===== src/rtl/photo_pixel_pipe.sv =====
// Per-row flash line fetch, byte FIFO, colour-mode unpack, power-of-two
// pixel replication and registered RGB for the VGA output stage.
module photo_pixel_pipe #(
  parameter int ADDR_W     = 24,
  parameter int COL_W      = 11,
  parameter int FIFO_DEPTH = 4,
  parameter int CHAN_BITS  = 2
) (
  input  logic                   clk,
  input  logic                   rst_n,
  input  logic [ADDR_W-1:0]      frame_base,
  input  logic [COL_W-1:0]       line_bytes,
  input  logic [1:0]             mode,
  input  logic [1:0]             hscale,
  input  logic [1:0]             vscale,
  input  logic                   row_pulse,
  input  logic                   frame_pulse,
  input  logic                   active,
  input  logic                   pal_we,
  input  logic [3:0]             pal_addr,
  input  logic [3*CHAN_BITS-1:0] pal_data,
  output logic                   start_read,
  output logic [ADDR_W-1:0]      addr_out,
  output logic                   stop_read,
  input  logic [7:0]             byte_in,
  input  logic                   byte_valid,
  output logic [CHAN_BITS-1:0]   R,
  output logic [CHAN_BITS-1:0]   G,
  output logic [CHAN_BITS-1:0]   B,
  output logic                   overflow,
  output logic                   underflow
);
  localparam int PW    = $clog2(FIFO_DEPTH);
  localparam int CNT_W = PW + 1;
  localparam int PX_W  = 3 * CHAN_BITS;

  // Byte stream: byte_in is taken in every cycle byte_valid=1; there is no
  // ready, so a byte arriving on a full FIFO (without a same-cycle pop) is lost.
  logic [7:0]        fifo_mem [FIFO_DEPTH];
  logic [PW-1:0]     wr_ptr, rd_ptr;
  logic [CNT_W-1:0]  count;
  logic [PX_W-1:0]   pal [16];

  logic [1:0]        mode_r, hscale_r, sub, hcnt, rep_cnt;
  logic [ADDR_W-1:0] line_addr;
  logic              active_d;
  logic [PX_W-1:0]   last_px;

  logic [7:0]        head;
  logic              empty, full, last_sub, due, pop, push_ok;
  logic [1:0]        hmax, vmask, v2;
  logic [3:0]        nib;
  logic [PX_W-1:0]   px;

  function automatic logic [CHAN_BITS-1:0] zero_fill(input logic [1:0] v);
    zero_fill = '0;
    zero_fill[CHAN_BITS-1 -: 2] = v;
  endfunction

  function automatic logic [CHAN_BITS-1:0] rep_fill(input logic [1:0] v);
    rep_fill = '0;
    for (int i = 0; i < CHAN_BITS; i++)
      rep_fill[CHAN_BITS-1-i] = (i % 2 == 0) ? v[1] : v[0];
  endfunction

  always_comb begin
    head  = fifo_mem[rd_ptr];
    empty = (count == '0);
    full  = (count == CNT_W'(FIFO_DEPTH));
    case (hscale_r)
      2'd0:    hmax = 2'd0;
      2'd1:    hmax = 2'd1;
      default: hmax = 2'd3;
    endcase
    case (vscale)
      2'd0:    vmask = 2'd0;
      2'd1:    vmask = 2'd1;
      default: vmask = 2'd3;
    endcase
    case (mode_r)
      2'd1:    last_sub = (sub == 2'd1);
      2'd2:    last_sub = (sub == 2'd3);
      default: last_sub = 1'b1;
    endcase
    nib = sub[0] ? head[3:0] : head[7:4];
    case (sub)
      2'd0:    v2 = head[7:6];
      2'd1:    v2 = head[5:4];
      2'd2:    v2 = head[3:2];
      default: v2 = head[1:0];
    endcase
    case (mode_r)
      2'd1:    px = pal[nib];
      2'd2:    px = {rep_fill(v2), rep_fill(v2), rep_fill(v2)};
      default: px = {zero_fill(head[7:6]), zero_fill(head[5:4]), zero_fill(head[2:1])};
    endcase
    due     = active && !row_pulse && (hcnt == 2'd0);
    pop     = due && !empty && last_sub;
    push_ok = byte_valid && !row_pulse && (!full || pop);
  end

  // Storage arrays carry no reset; the palette is undefined until written.
  always_ff @(posedge clk) begin
    if (push_ok) fifo_mem[wr_ptr] <= byte_in;
    if (pal_we)  pal[pal_addr]    <= pal_data;
  end

  always_ff @(posedge clk) begin
    if (!rst_n) begin
      wr_ptr     <= '0;
      rd_ptr     <= '0;
      count      <= '0;
      mode_r     <= '0;
      hscale_r   <= '0;
      sub        <= '0;
      hcnt       <= '0;
      rep_cnt    <= '0;
      line_addr  <= '0;
      active_d   <= 1'b0;
      last_px    <= '0;
      start_read <= 1'b0;
      addr_out   <= '0;
      stop_read  <= 1'b0;
      R          <= '0;
      G          <= '0;
      B          <= '0;
      overflow   <= 1'b0;
      underflow  <= 1'b0;
    end else begin
      start_read <= 1'b0;
      active_d   <= active;
      stop_read  <= active_d && !active;

      if (push_ok) wr_ptr <= wr_ptr + 1'b1;
      if (pop)     rd_ptr <= rd_ptr + 1'b1;
      count <= count + CNT_W'(push_ok) - CNT_W'(pop);
      if (byte_valid && !row_pulse && full && !pop) overflow <= 1'b1;

      if (!active) begin
        {B, G, R} <= '0;
        hcnt      <= 2'd0;
      end else begin
        hcnt <= (hcnt == hmax) ? 2'd0 : hcnt + 2'd1;
        if (due && !empty) begin
          {B, G, R} <= px;
          last_px   <= px;
          sub       <= last_sub ? 2'd0 : sub + 2'd1;
        end else begin
          {B, G, R} <= last_px;
          if (due) underflow <= 1'b1;
        end
      end

      if (frame_pulse) begin
        line_addr <= frame_base;
        rep_cnt   <= 2'd0;
      end

      // Row start flushes the FIFO and unpacker; assignments here win.
      if (row_pulse) begin
        wr_ptr     <= '0;
        rd_ptr     <= '0;
        count      <= '0;
        sub        <= 2'd0;
        hcnt       <= 2'd0;
        mode_r     <= mode;
        hscale_r   <= hscale;
        start_read <= 1'b1;
        if (frame_pulse) begin
          addr_out <= frame_base;
        end else begin
          addr_out <= line_addr;
          if ((rep_cnt & vmask) == vmask) begin
            rep_cnt   <= 2'd0;
            line_addr <= line_addr + ADDR_W'(line_bytes);
          end else begin
            rep_cnt <= rep_cnt + 2'd1;
          end
        end
      end
    end
  end
endmodule


===== config.mk =====
export PLATFORM = asap7
export DESIGN_NAME = photo_pixel_pipe
export DESIGN_NICKNAME = d
export VERILOG_FILES = /design/src/rtl/photo_pixel_pipe.sv
export SDC_FILE = /design/constraint.sdc
export NUM_CORES = 1
export LEC_CHECK = 0
export CAP_MARGIN = 10
export CORE_ASPECT_RATIO = 0.6
export CORE_UTILIZATION = 40
export CORNER = TC
export CTS_CLUSTER_DIAMETER = 10
export CTS_CLUSTER_SIZE = 28
export DETAILED_ROUTE_END_ITERATION = 16
export DONT_BUFFER_PORTS = 1
export GPL_TIMING_DRIVEN = 0
export SLEW_MARGIN = 20
export SYNTH_ARGS = -nofsm -noshare
export SYNTH_HDL_FRONTEND = slang
export SYNTH_SLANG_ARGS = --single-unit

===== constraint.sdc =====
# times in ps, capacitances in fF
create_clock -name clk -period 390 [get_ports clk]
set_clock_uncertainty 20 [all_clocks]
set_input_delay 0 -clock clk [delete_from_list [all_inputs] [get_ports clk]]
set_output_delay 0 -clock clk [all_outputs]
set_load 0.5 [all_outputs]

==> metrics.log, run 1 <==
INFO  metric core-area = roughly 410 um2
INFO  metric pin_count_of_the_biggest_net_entering_global_routing = 29
INFO  metric yosys_warnings = 1
INFO  metric timing.final.setup_violations = 27
INFO  metric grt_pass1_wl = 6980 um
INFO  metric cp-end-kind = register
INFO  metric dp_worst_setup_slack = -59.0 ps
INFO  metric numPortBuffers = 0
INFO  metric initial_util = 0.407
INFO  metric ys_ff_latch = between 200 and 250
INFO  metric tritoncts_num_sinks = around 210
INFO  metric layout_cell_share_with_drive_strength_beyond_1 = 0.487
INFO  metric n_antenna_cell = 0
INFO  metric path_max_fanout = 10
INFO  metric maxSlewHeadroom = 0.714
INFO  metric final_antenna_net_count = 0
INFO  metric grt_overflow = 0
INFO  metric clock_tree.htree_level_count = 1
INFO  metric fill_cell_instance_count_of_the_final_layout = between 2k and 2.5k
INFO  metric final_period_minus_worst_setup_slack = between 400 and 500 ps
INFO  metric finalMaxSlewViolations = 0
INFO  metric die_area = ~510 um2
INFO  metric post_synthesis_instance_area = 168 um2
INFO  metric via_count = about 15k
INFO  metric min_to = addr_out[2]$_SDFFE_PN0P_
INFO  metric drt-wirelength-per-cell = 2.59 um
INFO  metric timing.final.hold_violations = 0
INFO  metric cp-start-kind = register
INFO  metric worstHoldPathType = input pin to register
INFO  metric min_from = frame_base[2]
INFO  metric vdd_drop_max = roughly 0.0038 V
INFO  metric clk_root_buffer_cell = BUFx8_ASAP7_75t_R
INFO  metric achievable-frequency = between 2 and 2.5 GHz
INFO  metric p_total = around 1.9 mW
INFO  metric maxcap_viol_count = 0
INFO  metric p_per_area = ~9000 mW/mm2
INFO  metric yosys.cell_types.count = 47
INFO  metric routed_wire_length = 4910 um
INFO  metric layout.area.seq = a little over 60 um2
INFO  metric floorplan.die.width = 28.5 um
INFO  metric clk_path_buf_depth = 3
INFO  metric dpl.hpwl = 3370 um
INFO  metric drt_pass1_iterations = 4
INFO  metric timing.critical_path.arrival = 476 ps
INFO  metric critical_path_required = about 430 ps
INFO  metric io-pin-count = 100
INFO  metric setup_repair_after_global_routing_missed_its_margin = yes
INFO  metric crit_path_max_incr_delay = 54 ps
INFO  metric placed_cells = 1486
INFO  metric routabilityCongestion = roughly 0.62
INFO  metric timing.hold.worst_path_depth = 8
INFO  metric syn_to_final_growth = 23.6%
INFO  metric synth_sequential_area_ratio = 0.367
INFO  metric cts-buffers-inserted = 11
INFO  metric result_of_the_run = finished, violations left
INFO  metric cts_tree = built
INFO  metric stdcell_count = roughly 1.9k
INFO  metric totalNegativeSetupSlack = -555 ps
INFO  metric placement_rows = 58
INFO  metric worst_r2r_dst = G[1]$_SDFF_PN0_
INFO  metric clk-insertion-delay-late = between 80 and 90 ps
INFO  metric slowest_stage = DFFHQNx1_ASAP7_75t_R
INFO  metric regToRegSetupSlack = -43 ps
INFO  metric via_count_of_the_first_global_routing_pass = around 12k
INFO  metric power.leakage = about 190 nW
INFO  metric worst_setup_hold_path_clk_slew = around 20 ps
INFO  metric violations = negative setup slack
INFO  metric initialDrtViolationCount = about 320
INFO  metric vias_per_inst = 7.77
INFO  metric avgSynthCellArea = about 0.13 um2
INFO  metric postLayoutSetupSlackWorst = -43.0 ps
INFO  metric syn-num-nets = about 1.4k
INFO  metric die_h = between 15 and 20 um
INFO  metric multi_input_area = 93.2 um2
INFO  metric drc = 0
INFO  metric cells_after_synthesis = about 1.3k
INFO  metric worst_pin_slew = 91.4 ps
INFO  metric critPathKind = register to register
INFO  metric rr_worst_depth = 12
INFO  metric period_share = 1.11
INFO  metric timing.critical_path.cells = BUFx6f, BUFx12f, BUFx12f, OA211x2, OR2x6, BUFx6f, OR3x1, AO22x1, AO211x2, OA211x2, AOI21x1, AO32x2
INFO  metric nNetsFinal = 1817
INFO  metric grt.total_usage = 0.109
==> metal layers <==
metal  up-vias  track usage  wire (um)
M1        5447            -          -
M2        8002        0.317       2180
M3        1164        0.177       1940
M4         134       0.0306        664
M5           2       0.0138        123
M6           0            0          0
M7           -            0          0
==> state kept, by name, summed over array words and instances (netlist names), 2 cells and up, named ones only <==
signal     count
B              2
G              2
R              2
addr_out      24
count          3
fifo_mem      32
hcnt           2
hscale_r       2
last_px        6
line_addr     24
mode_r         2
pal           96
rd_ptr         2
rep_cnt        2
sub            2
wr_ptr         2
==> logic make-up (layout without fill, tap and decap cells) <==
kind of cell,Yosys count,in the layout,synth area share
AOI/OAI and AO/OA,444,444,0.295
xor gates and xnor gates,21,21,0.0200
adders and majority gates,9,9,0.00788
buffers and inverters,237,648,0.0853
DFF,212,212,0.367
and+or+nand+nor,417,417,0.225
==> final cells by class <==
type / count / share of cell area
multi-input cells: 891 / 0.447
flip-flops and latches: 212 / 0.297
repair buffers: 403 / 0.149
plain buffers: 89 / 0.0395
inverters: 141 / 0.0302
well taps: 146 / 0.0204
clock buffers: 14 / 0.0165
clock inverters: 1 / 0.000490
==> metrics by stage <==
step / hold slack [ps] / utilization / area (um2)
6_report: 3.61 / 0.503 / 208
2_1_floorplan: -13.9 / - / 169
3_5_place_dp: -12.4 / 0.417 / 173
3_3_place_gp: -12.6 / 0.417 / 173
5_1_grt: 0.0542 / 0.503 / 208
4_1_cts: -51.2 / 0.492 / 204
==> cell usage after synthesis, drive strengths merged <==
library cell,number,area (um2)
OR3,39,3.44
AOI211,16,2.80
XOR2,5,0.802
AO221,17,2.48
BUF,96,8.12
OA31,2,0.437
OA211,96,11.2
AND4,27,2.76
MAJ,7,0.919
OR4,6,0.612
NAND3,2,0.321
AND3,52,4.55
OR2,12,1.14
OAI22,8,1.17
INV,141,6.24
OA21,127,13.0
NOR3,3,0.481
OA22,1,0.146
FA,2,0.408
DFFHQN,212,61.8
XNOR2,16,2.57
NOR2,80,7.00
AO22,12,1.60
AOI221,1,0.204
OR5,5,0.583
OAI21,12,1.40
AO32,13,1.53
AND2,45,4.05
AND5,5,0.583
AO21,116,10.1
AOI22,1,0.146
AO222,1,0.175
NAND2,141,12.4
AO211,7,1.63
AOI21,14,1.63
==> worst max path at each step <==
stage,cells after the start,slack (ps),to,from
5_1_grt,11,-53,G[1]$_SDFF_PN0_,register
3_5_place_dp,11,-59,R[1]$_SDFF_PN0_,register
3_3_place_gp,11,-60,R[1]$_SDFF_PN0_,register
2_1_floorplan,12,-16,G[1]$_SDFF_PN0_,register
6_report,12,-43,G[1]$_SDFF_PN0_,register
4_1_cts,11,-40,G[1]$_SDFF_PN0_,register
==> placed cells by master (no fill, tap or decap), types with 5 or more instances in the layout <==
cell,synthesis,final
AND2x2_ASAP7_75t_R,43,39
OR4x1_ASAP7_75t_R,6,6
OA211x2_ASAP7_75t_R,96,96
XOR2x2_ASAP7_75t_R,5,5
BUFx12f_ASAP7_75t_R,3,6
MAJx2_ASAP7_75t_R,7,7
OR5x1_ASAP7_75t_R,5,5
AOI211x1_ASAP7_75t_R,16,16
BUFx2_ASAP7_75t_R,79,417
OA21x2_ASAP7_75t_R,127,127
XNOR2x2_ASAP7_75t_R,16,16
OR2x2_ASAP7_75t_R,11,10
INVx2_ASAP7_75t_R,3,7
AND2x4_ASAP7_75t_R,2,6
OAI22x1_ASAP7_75t_R,8,8
OR3x1_ASAP7_75t_R,37,35
OAI21x1_ASAP7_75t_R,12,12
AO221x1_ASAP7_75t_R,17,17
AO22x1_ASAP7_75t_R,10,8
NAND2x1_ASAP7_75t_R,140,139
AND3x1_ASAP7_75t_R,52,52
DFFHQNx1_ASAP7_75t_R,212,212
AOI21x1_ASAP7_75t_R,14,14
AND4x1_ASAP7_75t_R,27,26
AO32x1_ASAP7_75t_R,12,12
BUFx6f_ASAP7_75t_R,5,18
BUFx4f_ASAP7_75t_R,2,7
AO21x1_ASAP7_75t_R,116,114
INVx1_ASAP7_75t_R,137,133
AO211x2_ASAP7_75t_R,7,7
NOR2x1_ASAP7_75t_R,80,78
BUFx16f_ASAP7_75t_R,0,8
BUFx3_ASAP7_75t_R,7,47
==> where the power goes <==
part | total, mW | internal [mW] | switching [mW]
Combinational | 0.614 | 0.347 | 0.267
Sequential | 0.854 | 0.786 | 0.0679
Clock | 0.401 | 0.185 | 0.216
Total | 1.87 | 1.32 | 0.552
==> critical path: cells and delay by family, from the launching register on <==
kind,cells,cell delay [ps]
buffers and inverters,4,86
AND/OR/NAND/NOR,2,68
flip-flops,1,54
AO/OA/AOI/OAI,6,179
==> repair_timing <==
| action | CTS | global route |
|---|---|---|
| setup buffers | 40 | 13 |
| hold buffers | 308 | 39 |
| gates cloned | 2 | 1 |
| endpoints found under the hold margin | 212 | 23 |
| pin swaps | 58 | 35 |
| endpoints found under the setup margin | 48 | 42 |
| resized for setup | 37 | 14 |
Note: power is estimated with default switching activity, not from simulation.
==> run 2, diff against run 1 <==
--- a/config.mk
+++ b/config.mk
@@ -5,6 +5,7 @@
 export SDC_FILE = /design/constraint.sdc
 export NUM_CORES = 1
 export LEC_CHECK = 0
+export ABC_AREA = 1
 export CAP_MARGIN = 10
 export CORE_ASPECT_RATIO = 0.6
 export CORE_UTILIZATION = 40
==> run 2 against run 1 <==
The flow finishes with violations (negative hold slack, negative setup slack). Sequential share of layout area increased by 0.12 points. Final cell count decreased by 0.32%. Wire length fell by 14%. Combinational power shrank 4.9%. Non-clock buffer count shrank 2. Worst hold slack worse by 8.6 ps. Core utilization rose by 0.11 points. Area after synthesis shrank 1.2%. Setup slack improved by 41 ps. Critical path depth grew 3.
==> metrics.log, run 2 <==
INFO  metric initial_util = 0.404 (was 0.407)
INFO  metric syn_to_final_growth = 24.7% (was 23.6%)
INFO  metric timing.hold.worst_path_depth = 7 (was 8)
INFO  metric avgSynthCellArea = 0.126 um2 (about the same)
INFO  metric io-pin-count = 100 (unchanged)
INFO  metric cp-start-kind = register (unchanged)
INFO  metric grt_overflow = 0 (unchanged)
INFO  metric min_from = hscale[0] (was frame_base[2])
INFO  metric critical_path_required = 439 ps (was 433 ps)
INFO  metric period_share = 1.01 (was 1.11)
INFO  metric most_common_cell_after_layout_fill_and_taps_aside = BUFx2_ASAP7_75t_R (unchanged)
INFO  metric rr_worst_depth = 15 (was 12)
INFO  metric layout_cell_share_with_drive_strength_beyond_1 = 0.361 (was 0.487)
INFO  metric placement_rows = 58 (unchanged)
INFO  metric floorplan.die.width = 28.3 um (was 28.5 um)
INFO  metric totalNegativeSetupSlack = -3.81 ps (was -555 ps)
INFO  metric numPortBuffers = 0 (unchanged)
INFO  metric postSynth.topFlopCell = DFFHQNx1_ASAP7_75t_R (unchanged)
INFO  metric vdd_drop_max = 0.00372 V (was 0.00378 V)
INFO  metric clock_tree.htree_level_count = 1 (unchanged)
INFO  metric regToRegSetupSlack = -2 ps (was -43 ps)
INFO  metric hold-worst-slack = -5.03 ps (was 3.61 ps)
INFO  metric final_antenna_net_count = 0 (unchanged)
INFO  metric maxSlewHeadroom = 0.640 (was 0.714)
INFO  metric n_antenna_cell = 0 (unchanged)
INFO  metric grt_pass1_wl = 6360 um (was 6980 um)
INFO  metric pin_count_of_the_biggest_net_entering_global_routing = 29 (unchanged)
INFO  metric maxcap_viol_count = 0 (unchanged)
INFO  metric timing.critical_path.arrival = 441 ps (was 476 ps)
INFO  metric cp_num_cells = 15 (was 12)
INFO  metric cells_after_synthesis = 1319 (was 1340)
INFO  metric synth-async-reset-ratio = 0 (unchanged)
INFO  metric clk_path_buf_depth = 3 (unchanged)
INFO  metric die_area = 504 um2 (was 510 um2)
INFO  metric path_max_fanout = 10 (unchanged)
INFO  metric synth_top_area_cell = DFFHQNx1_ASAP7_75t_R (unchanged)
INFO  metric critPathKind = register to register (unchanged)
INFO  metric top_register = pal (unchanged)
INFO  metric largest_registers = pal x96, fifo_mem x32 (unchanged)
INFO  metric most-common-layout-cells = 422 x BUFx2_ASAP7_75t_R, 222 x NOR2x1_ASAP7_75t_R, 212 x DFFHQNx1_ASAP7_75t_R, 184 x AO21x1_ASAP7_75t_R, 159 x AOI21x1_ASAP7_75t_R (was 417 x BUFx2_ASAP7_75t_R, 212 x DFFHQNx1_ASAP7_75t_R, 139 x NAND2x1_ASAP7_75t_R, 133 x INVx1_ASAP7_75t_R, 127 x OA21x2_ASAP7_75t_R)
INFO  metric timing.final.hold_violations = 3 (was 0)
INFO  metric power.leakage = 184 nW (was 187 nW)
INFO  metric cts-buffers-inserted = 11 (unchanged)
INFO  metric p_per_area = 9050 mW/mm2 (was 8980 mW/mm2)
INFO  metric synth.top_cells.by_area = DFFHQNx1_ASAP7_75t_R 37%, NOR2x1_ASAP7_75t_R 12%, AOI21x1_ASAP7_75t_R 11%, AO21x1_ASAP7_75t_R 9.7%, OAI21x1_ASAP7_75t_R 7.8% (was DFFHQNx1_ASAP7_75t_R 37%, OA21x2_ASAP7_75t_R 7.7%, NAND2x1_ASAP7_75t_R 7.3%, OA211x2_ASAP7_75t_R 6.6%, AO21x1_ASAP7_75t_R 6.0%)
INFO  metric synth_sequential_area_ratio = 0.372 (was 0.367)
INFO  metric cp-end-kind = register (unchanged)
INFO  metric drc = 0 (unchanged)
INFO  metric tritoncts_num_sinks = 212 (unchanged)
INFO  metric via_count_of_the_first_global_routing_pass = 11.8k (was 12.4k)
INFO  metric worst_setup_hold_path_clk_slew = 36 ps (was 20 ps)
INFO  metric routabilityCongestion = 0.568 (was 0.620)
INFO  metric die_h = 17.8 um (was 17.9 um)
INFO  metric dp_worst_setup_slack = -30.3 ps (was -59.0 ps)
INFO  metric worstHoldPathType = input pin to register (unchanged)
INFO  metric m3WireLength = 1750 um (was 1940 um)
INFO  metric yosys_warnings = 1 (unchanged)
INFO  metric nNetsFinal = 1811 (was 1817)
INFO  metric dpl.hpwl = 2940 um (was 3370 um)
INFO  metric crit_path_max_incr_delay = 55 ps (was 54 ps)
INFO  metric worst_pin_slew = 115 ps (was 91.4 ps)
INFO  metric most_used_cell_along_the_critical_path = OAI21x1_ASAP7_75t_R
INFO  metric timing.final.setup_violations = 3 (was 27)
INFO  metric critical_path.n_buffers_inverters = 5 (was 4)
INFO  metric postLayoutSetupSlackWorst = -2.04 ps (was -43.0 ps)
INFO  metric routed_wire_length = 4250 um (was 4910 um)
INFO  metric vias_per_inst = 7.08 (was 7.77)
INFO  metric yosys.cell_types.count = 33 (was 47)
INFO  metric worst_r2r_dst = R[0]$_SDFF_PN0_ (was G[1]$_SDFF_PN0_)
INFO  metric slowest_stage = DFFHQNx1_ASAP7_75t_R (unchanged)
INFO  metric grt.total_usage = 0.0987 (was 0.109)
INFO  metric wirelength_m2 = 1950 um (was 2180 um)
INFO  metric finalMaxSlewViolations = 0 (unchanged)
INFO  metric violations = negative hold slack, negative setup slack (was negative setup slack)
INFO  metric core-area = 412 um2 (was 414 um2)
INFO  metric initialDrtViolationCount = 243 (was 318)
INFO  metric via_count = 13.4k (was 14.7k)
INFO  metric final_period_minus_worst_setup_slack = 392 ps (was 433 ps)
INFO  metric result_of_the_run = finished, violations left (unchanged)
INFO  metric netlist_top_cells_count = 226 x NOR2x1_ASAP7_75t_R, 212 x DFFHQNx1_ASAP7_75t_R, 184 x AO21x1_ASAP7_75t_R (was 212 x DFFHQNx1_ASAP7_75t_R, 140 x NAND2x1_ASAP7_75t_R, 137 x INVx1_ASAP7_75t_R)
INFO  metric dr_wl_m4 = 437 um (was 664 um)
INFO  metric crit_path_end = R[0]$_SDFF_PN0_ (was G[1]$_SDFF_PN0_)
INFO  metric yosys.area.top_type_share = 0.372 (was 0.367)
INFO  metric achievable-frequency = 2.55 GHz (was 2.31 GHz)
INFO  metric syn-num-nets = 1387 (was 1408)
INFO  metric clk-insertion-delay-late = 85 ps (was 80 ps)
INFO  metric clk_root_buffer_cell = BUFx8_ASAP7_75t_R (unchanged)
INFO  metric ys_ff_latch = 212 (unchanged)
INFO  metric largest_register_ff_count = 96 (unchanged)
INFO  metric drt-wirelength-per-cell = 2.25 um (was 2.59 um)
INFO  metric cts_tree = built (unchanged)
INFO  metric timing.critical_path.max_delay_family = compound AO/OA/AOI/OAI gates (unchanged)
INFO  metric setup_repair_after_global_routing_missed_its_margin = yes (unchanged)
INFO  metric timing.critical_path.cells = BUFx12, BUFx12f, BUFx12f, OAI21x1, NOR2x1, OAI21x1, BUFx6f, BUFx12f, AOI21x1, OAI21x1, AOI21x1, OAI21x1, AOI21x1, OAI21x1, NOR2x1 (was BUFx6f, BUFx12f, BUFx12f, OA211x2, OR2x6, BUFx6f, OR3x1, AO22x1, AO211x2, OA211x2, AOI21x1, AO32x2)
INFO  metric yosys.cell_count.top_type = NOR2x1_ASAP7_75t_R (was DFFHQNx1_ASAP7_75t_R)
INFO  metric post_synthesis_instance_area = 166 um2 (was 168 um2)
INFO  metric drt_pass1_iterations = 4 (unchanged)
## run 2: final cells by class
| class | count | area (um2) |
|---|---|---|
| Clock buffer | 14 | 3.40 |
| Multi-Input combinational cell | 902 | 92.3 |
| Clock inverter | 1 | 0.117 |
| Inverter | 126 | 5.74 |
| Sequential cell | 212 | 61.8 |
| Timing Repair Buffer | 413 | 31.2 |
| Buffer | 77 | 8.51 |
| Fill cell | 2068 | 204 |
| Tap cell | 146 | 4.26 |
## run 2: routing by layer
metal | global-route usage | up-vias | share of wire
M7 | 0 | - | 0
M4 | 0.0248 | 95 | 0.10
M3 | 0.164 | 807 | 0.41
M1 | - | 5210 | -
M6 | 0 | 0 | 0
M5 | 0.0174 | 0 | 0.025
M2 | 0.281 | 7274 | 0.46
## run 2: worst min path at each step
| stage | end | slack (ps) |
|---|---|---|
| 2_1_floorplan | pal[3][0]$_DFFE_PP_ | -12 |
| 3_5_place_dp | fifo_mem[2][2]$_DFFE_PP_ | -11 |
| 4_1_cts | line_addr[1]$_SDFF_PN0_ | -69 |
| 3_3_place_gp | fifo_mem[0][7]$_DFFE_PP_ | -11 |
| 5_1_grt | line_addr[8]$_SDFF_PN0_ | 2 |
| 6_report | hscale_r[0]$_SDFFE_PN0P_ | -5 |
## run 2: logic make-up (layout without fill, tap and decap cells)
family / Yosys count / in the layout / synth area share
compound gates: 528 / 528 / 0.338
xor+xnor: 29 / 29 / 0.0280
fa+ha+maj: 3 / 3 / 0.00324
buf+inv: 205 / 631 / 0.0760
flops: 212 / 212 / 0.372
simple gates: 342 / 342 / 0.183
## run 2: tightest hold or removal path: stages
cell and delay (ps):
BUFx2_ASAP7_75t_R 15, BUFx2_ASAP7_75t_R 17, BUFx2_ASAP7_75t_R 17, AO22x1_ASAP7_75t_R 19
BUFx2_ASAP7_75t_R 17, BUFx2_ASAP7_75t_R 17, BUFx2_ASAP7_75t_R 17
## run 2: where the power goes
part	switching, mW	internal (mW)	leakage, nW
registers	0.0940	0.797	47.9
clock network	0.219	0.183	5.30
logic	0.282	0.302	130
## run 2: stage by stage
| stage | hold WS, ps | std cells | instance area (um2) | utilization | power, mW |
|---|---|---|---|---|---|
| 3_5_place_dp | -11.2 | 1465 | 171 | 0.414 | 1.37 |
| 2_1_floorplan | -11.8 | 1319 | 166 | - | 1.31 |
| 4_1_cts | -69.0 | 1803 | 200 | 0.485 | 1.84 |
| 3_3_place_gp | -11.4 | 1465 | 171 | 0.414 | 1.36 |
| 6_report | -5.03 | 1891 | 207 | 0.504 | 1.88 |
| 5_1_grt | 1.54 | 1891 | 207 | 0.504 | 1.93 |
## run 2: repair_timing
item	CTS	global route
hold endpoints to repair	211	43
resized for setup	39	24
cloned	0	1
hold buffers	304	71
endpoints found under the setup margin	18	29
setup buffers	20	18
pin swaps	14	24
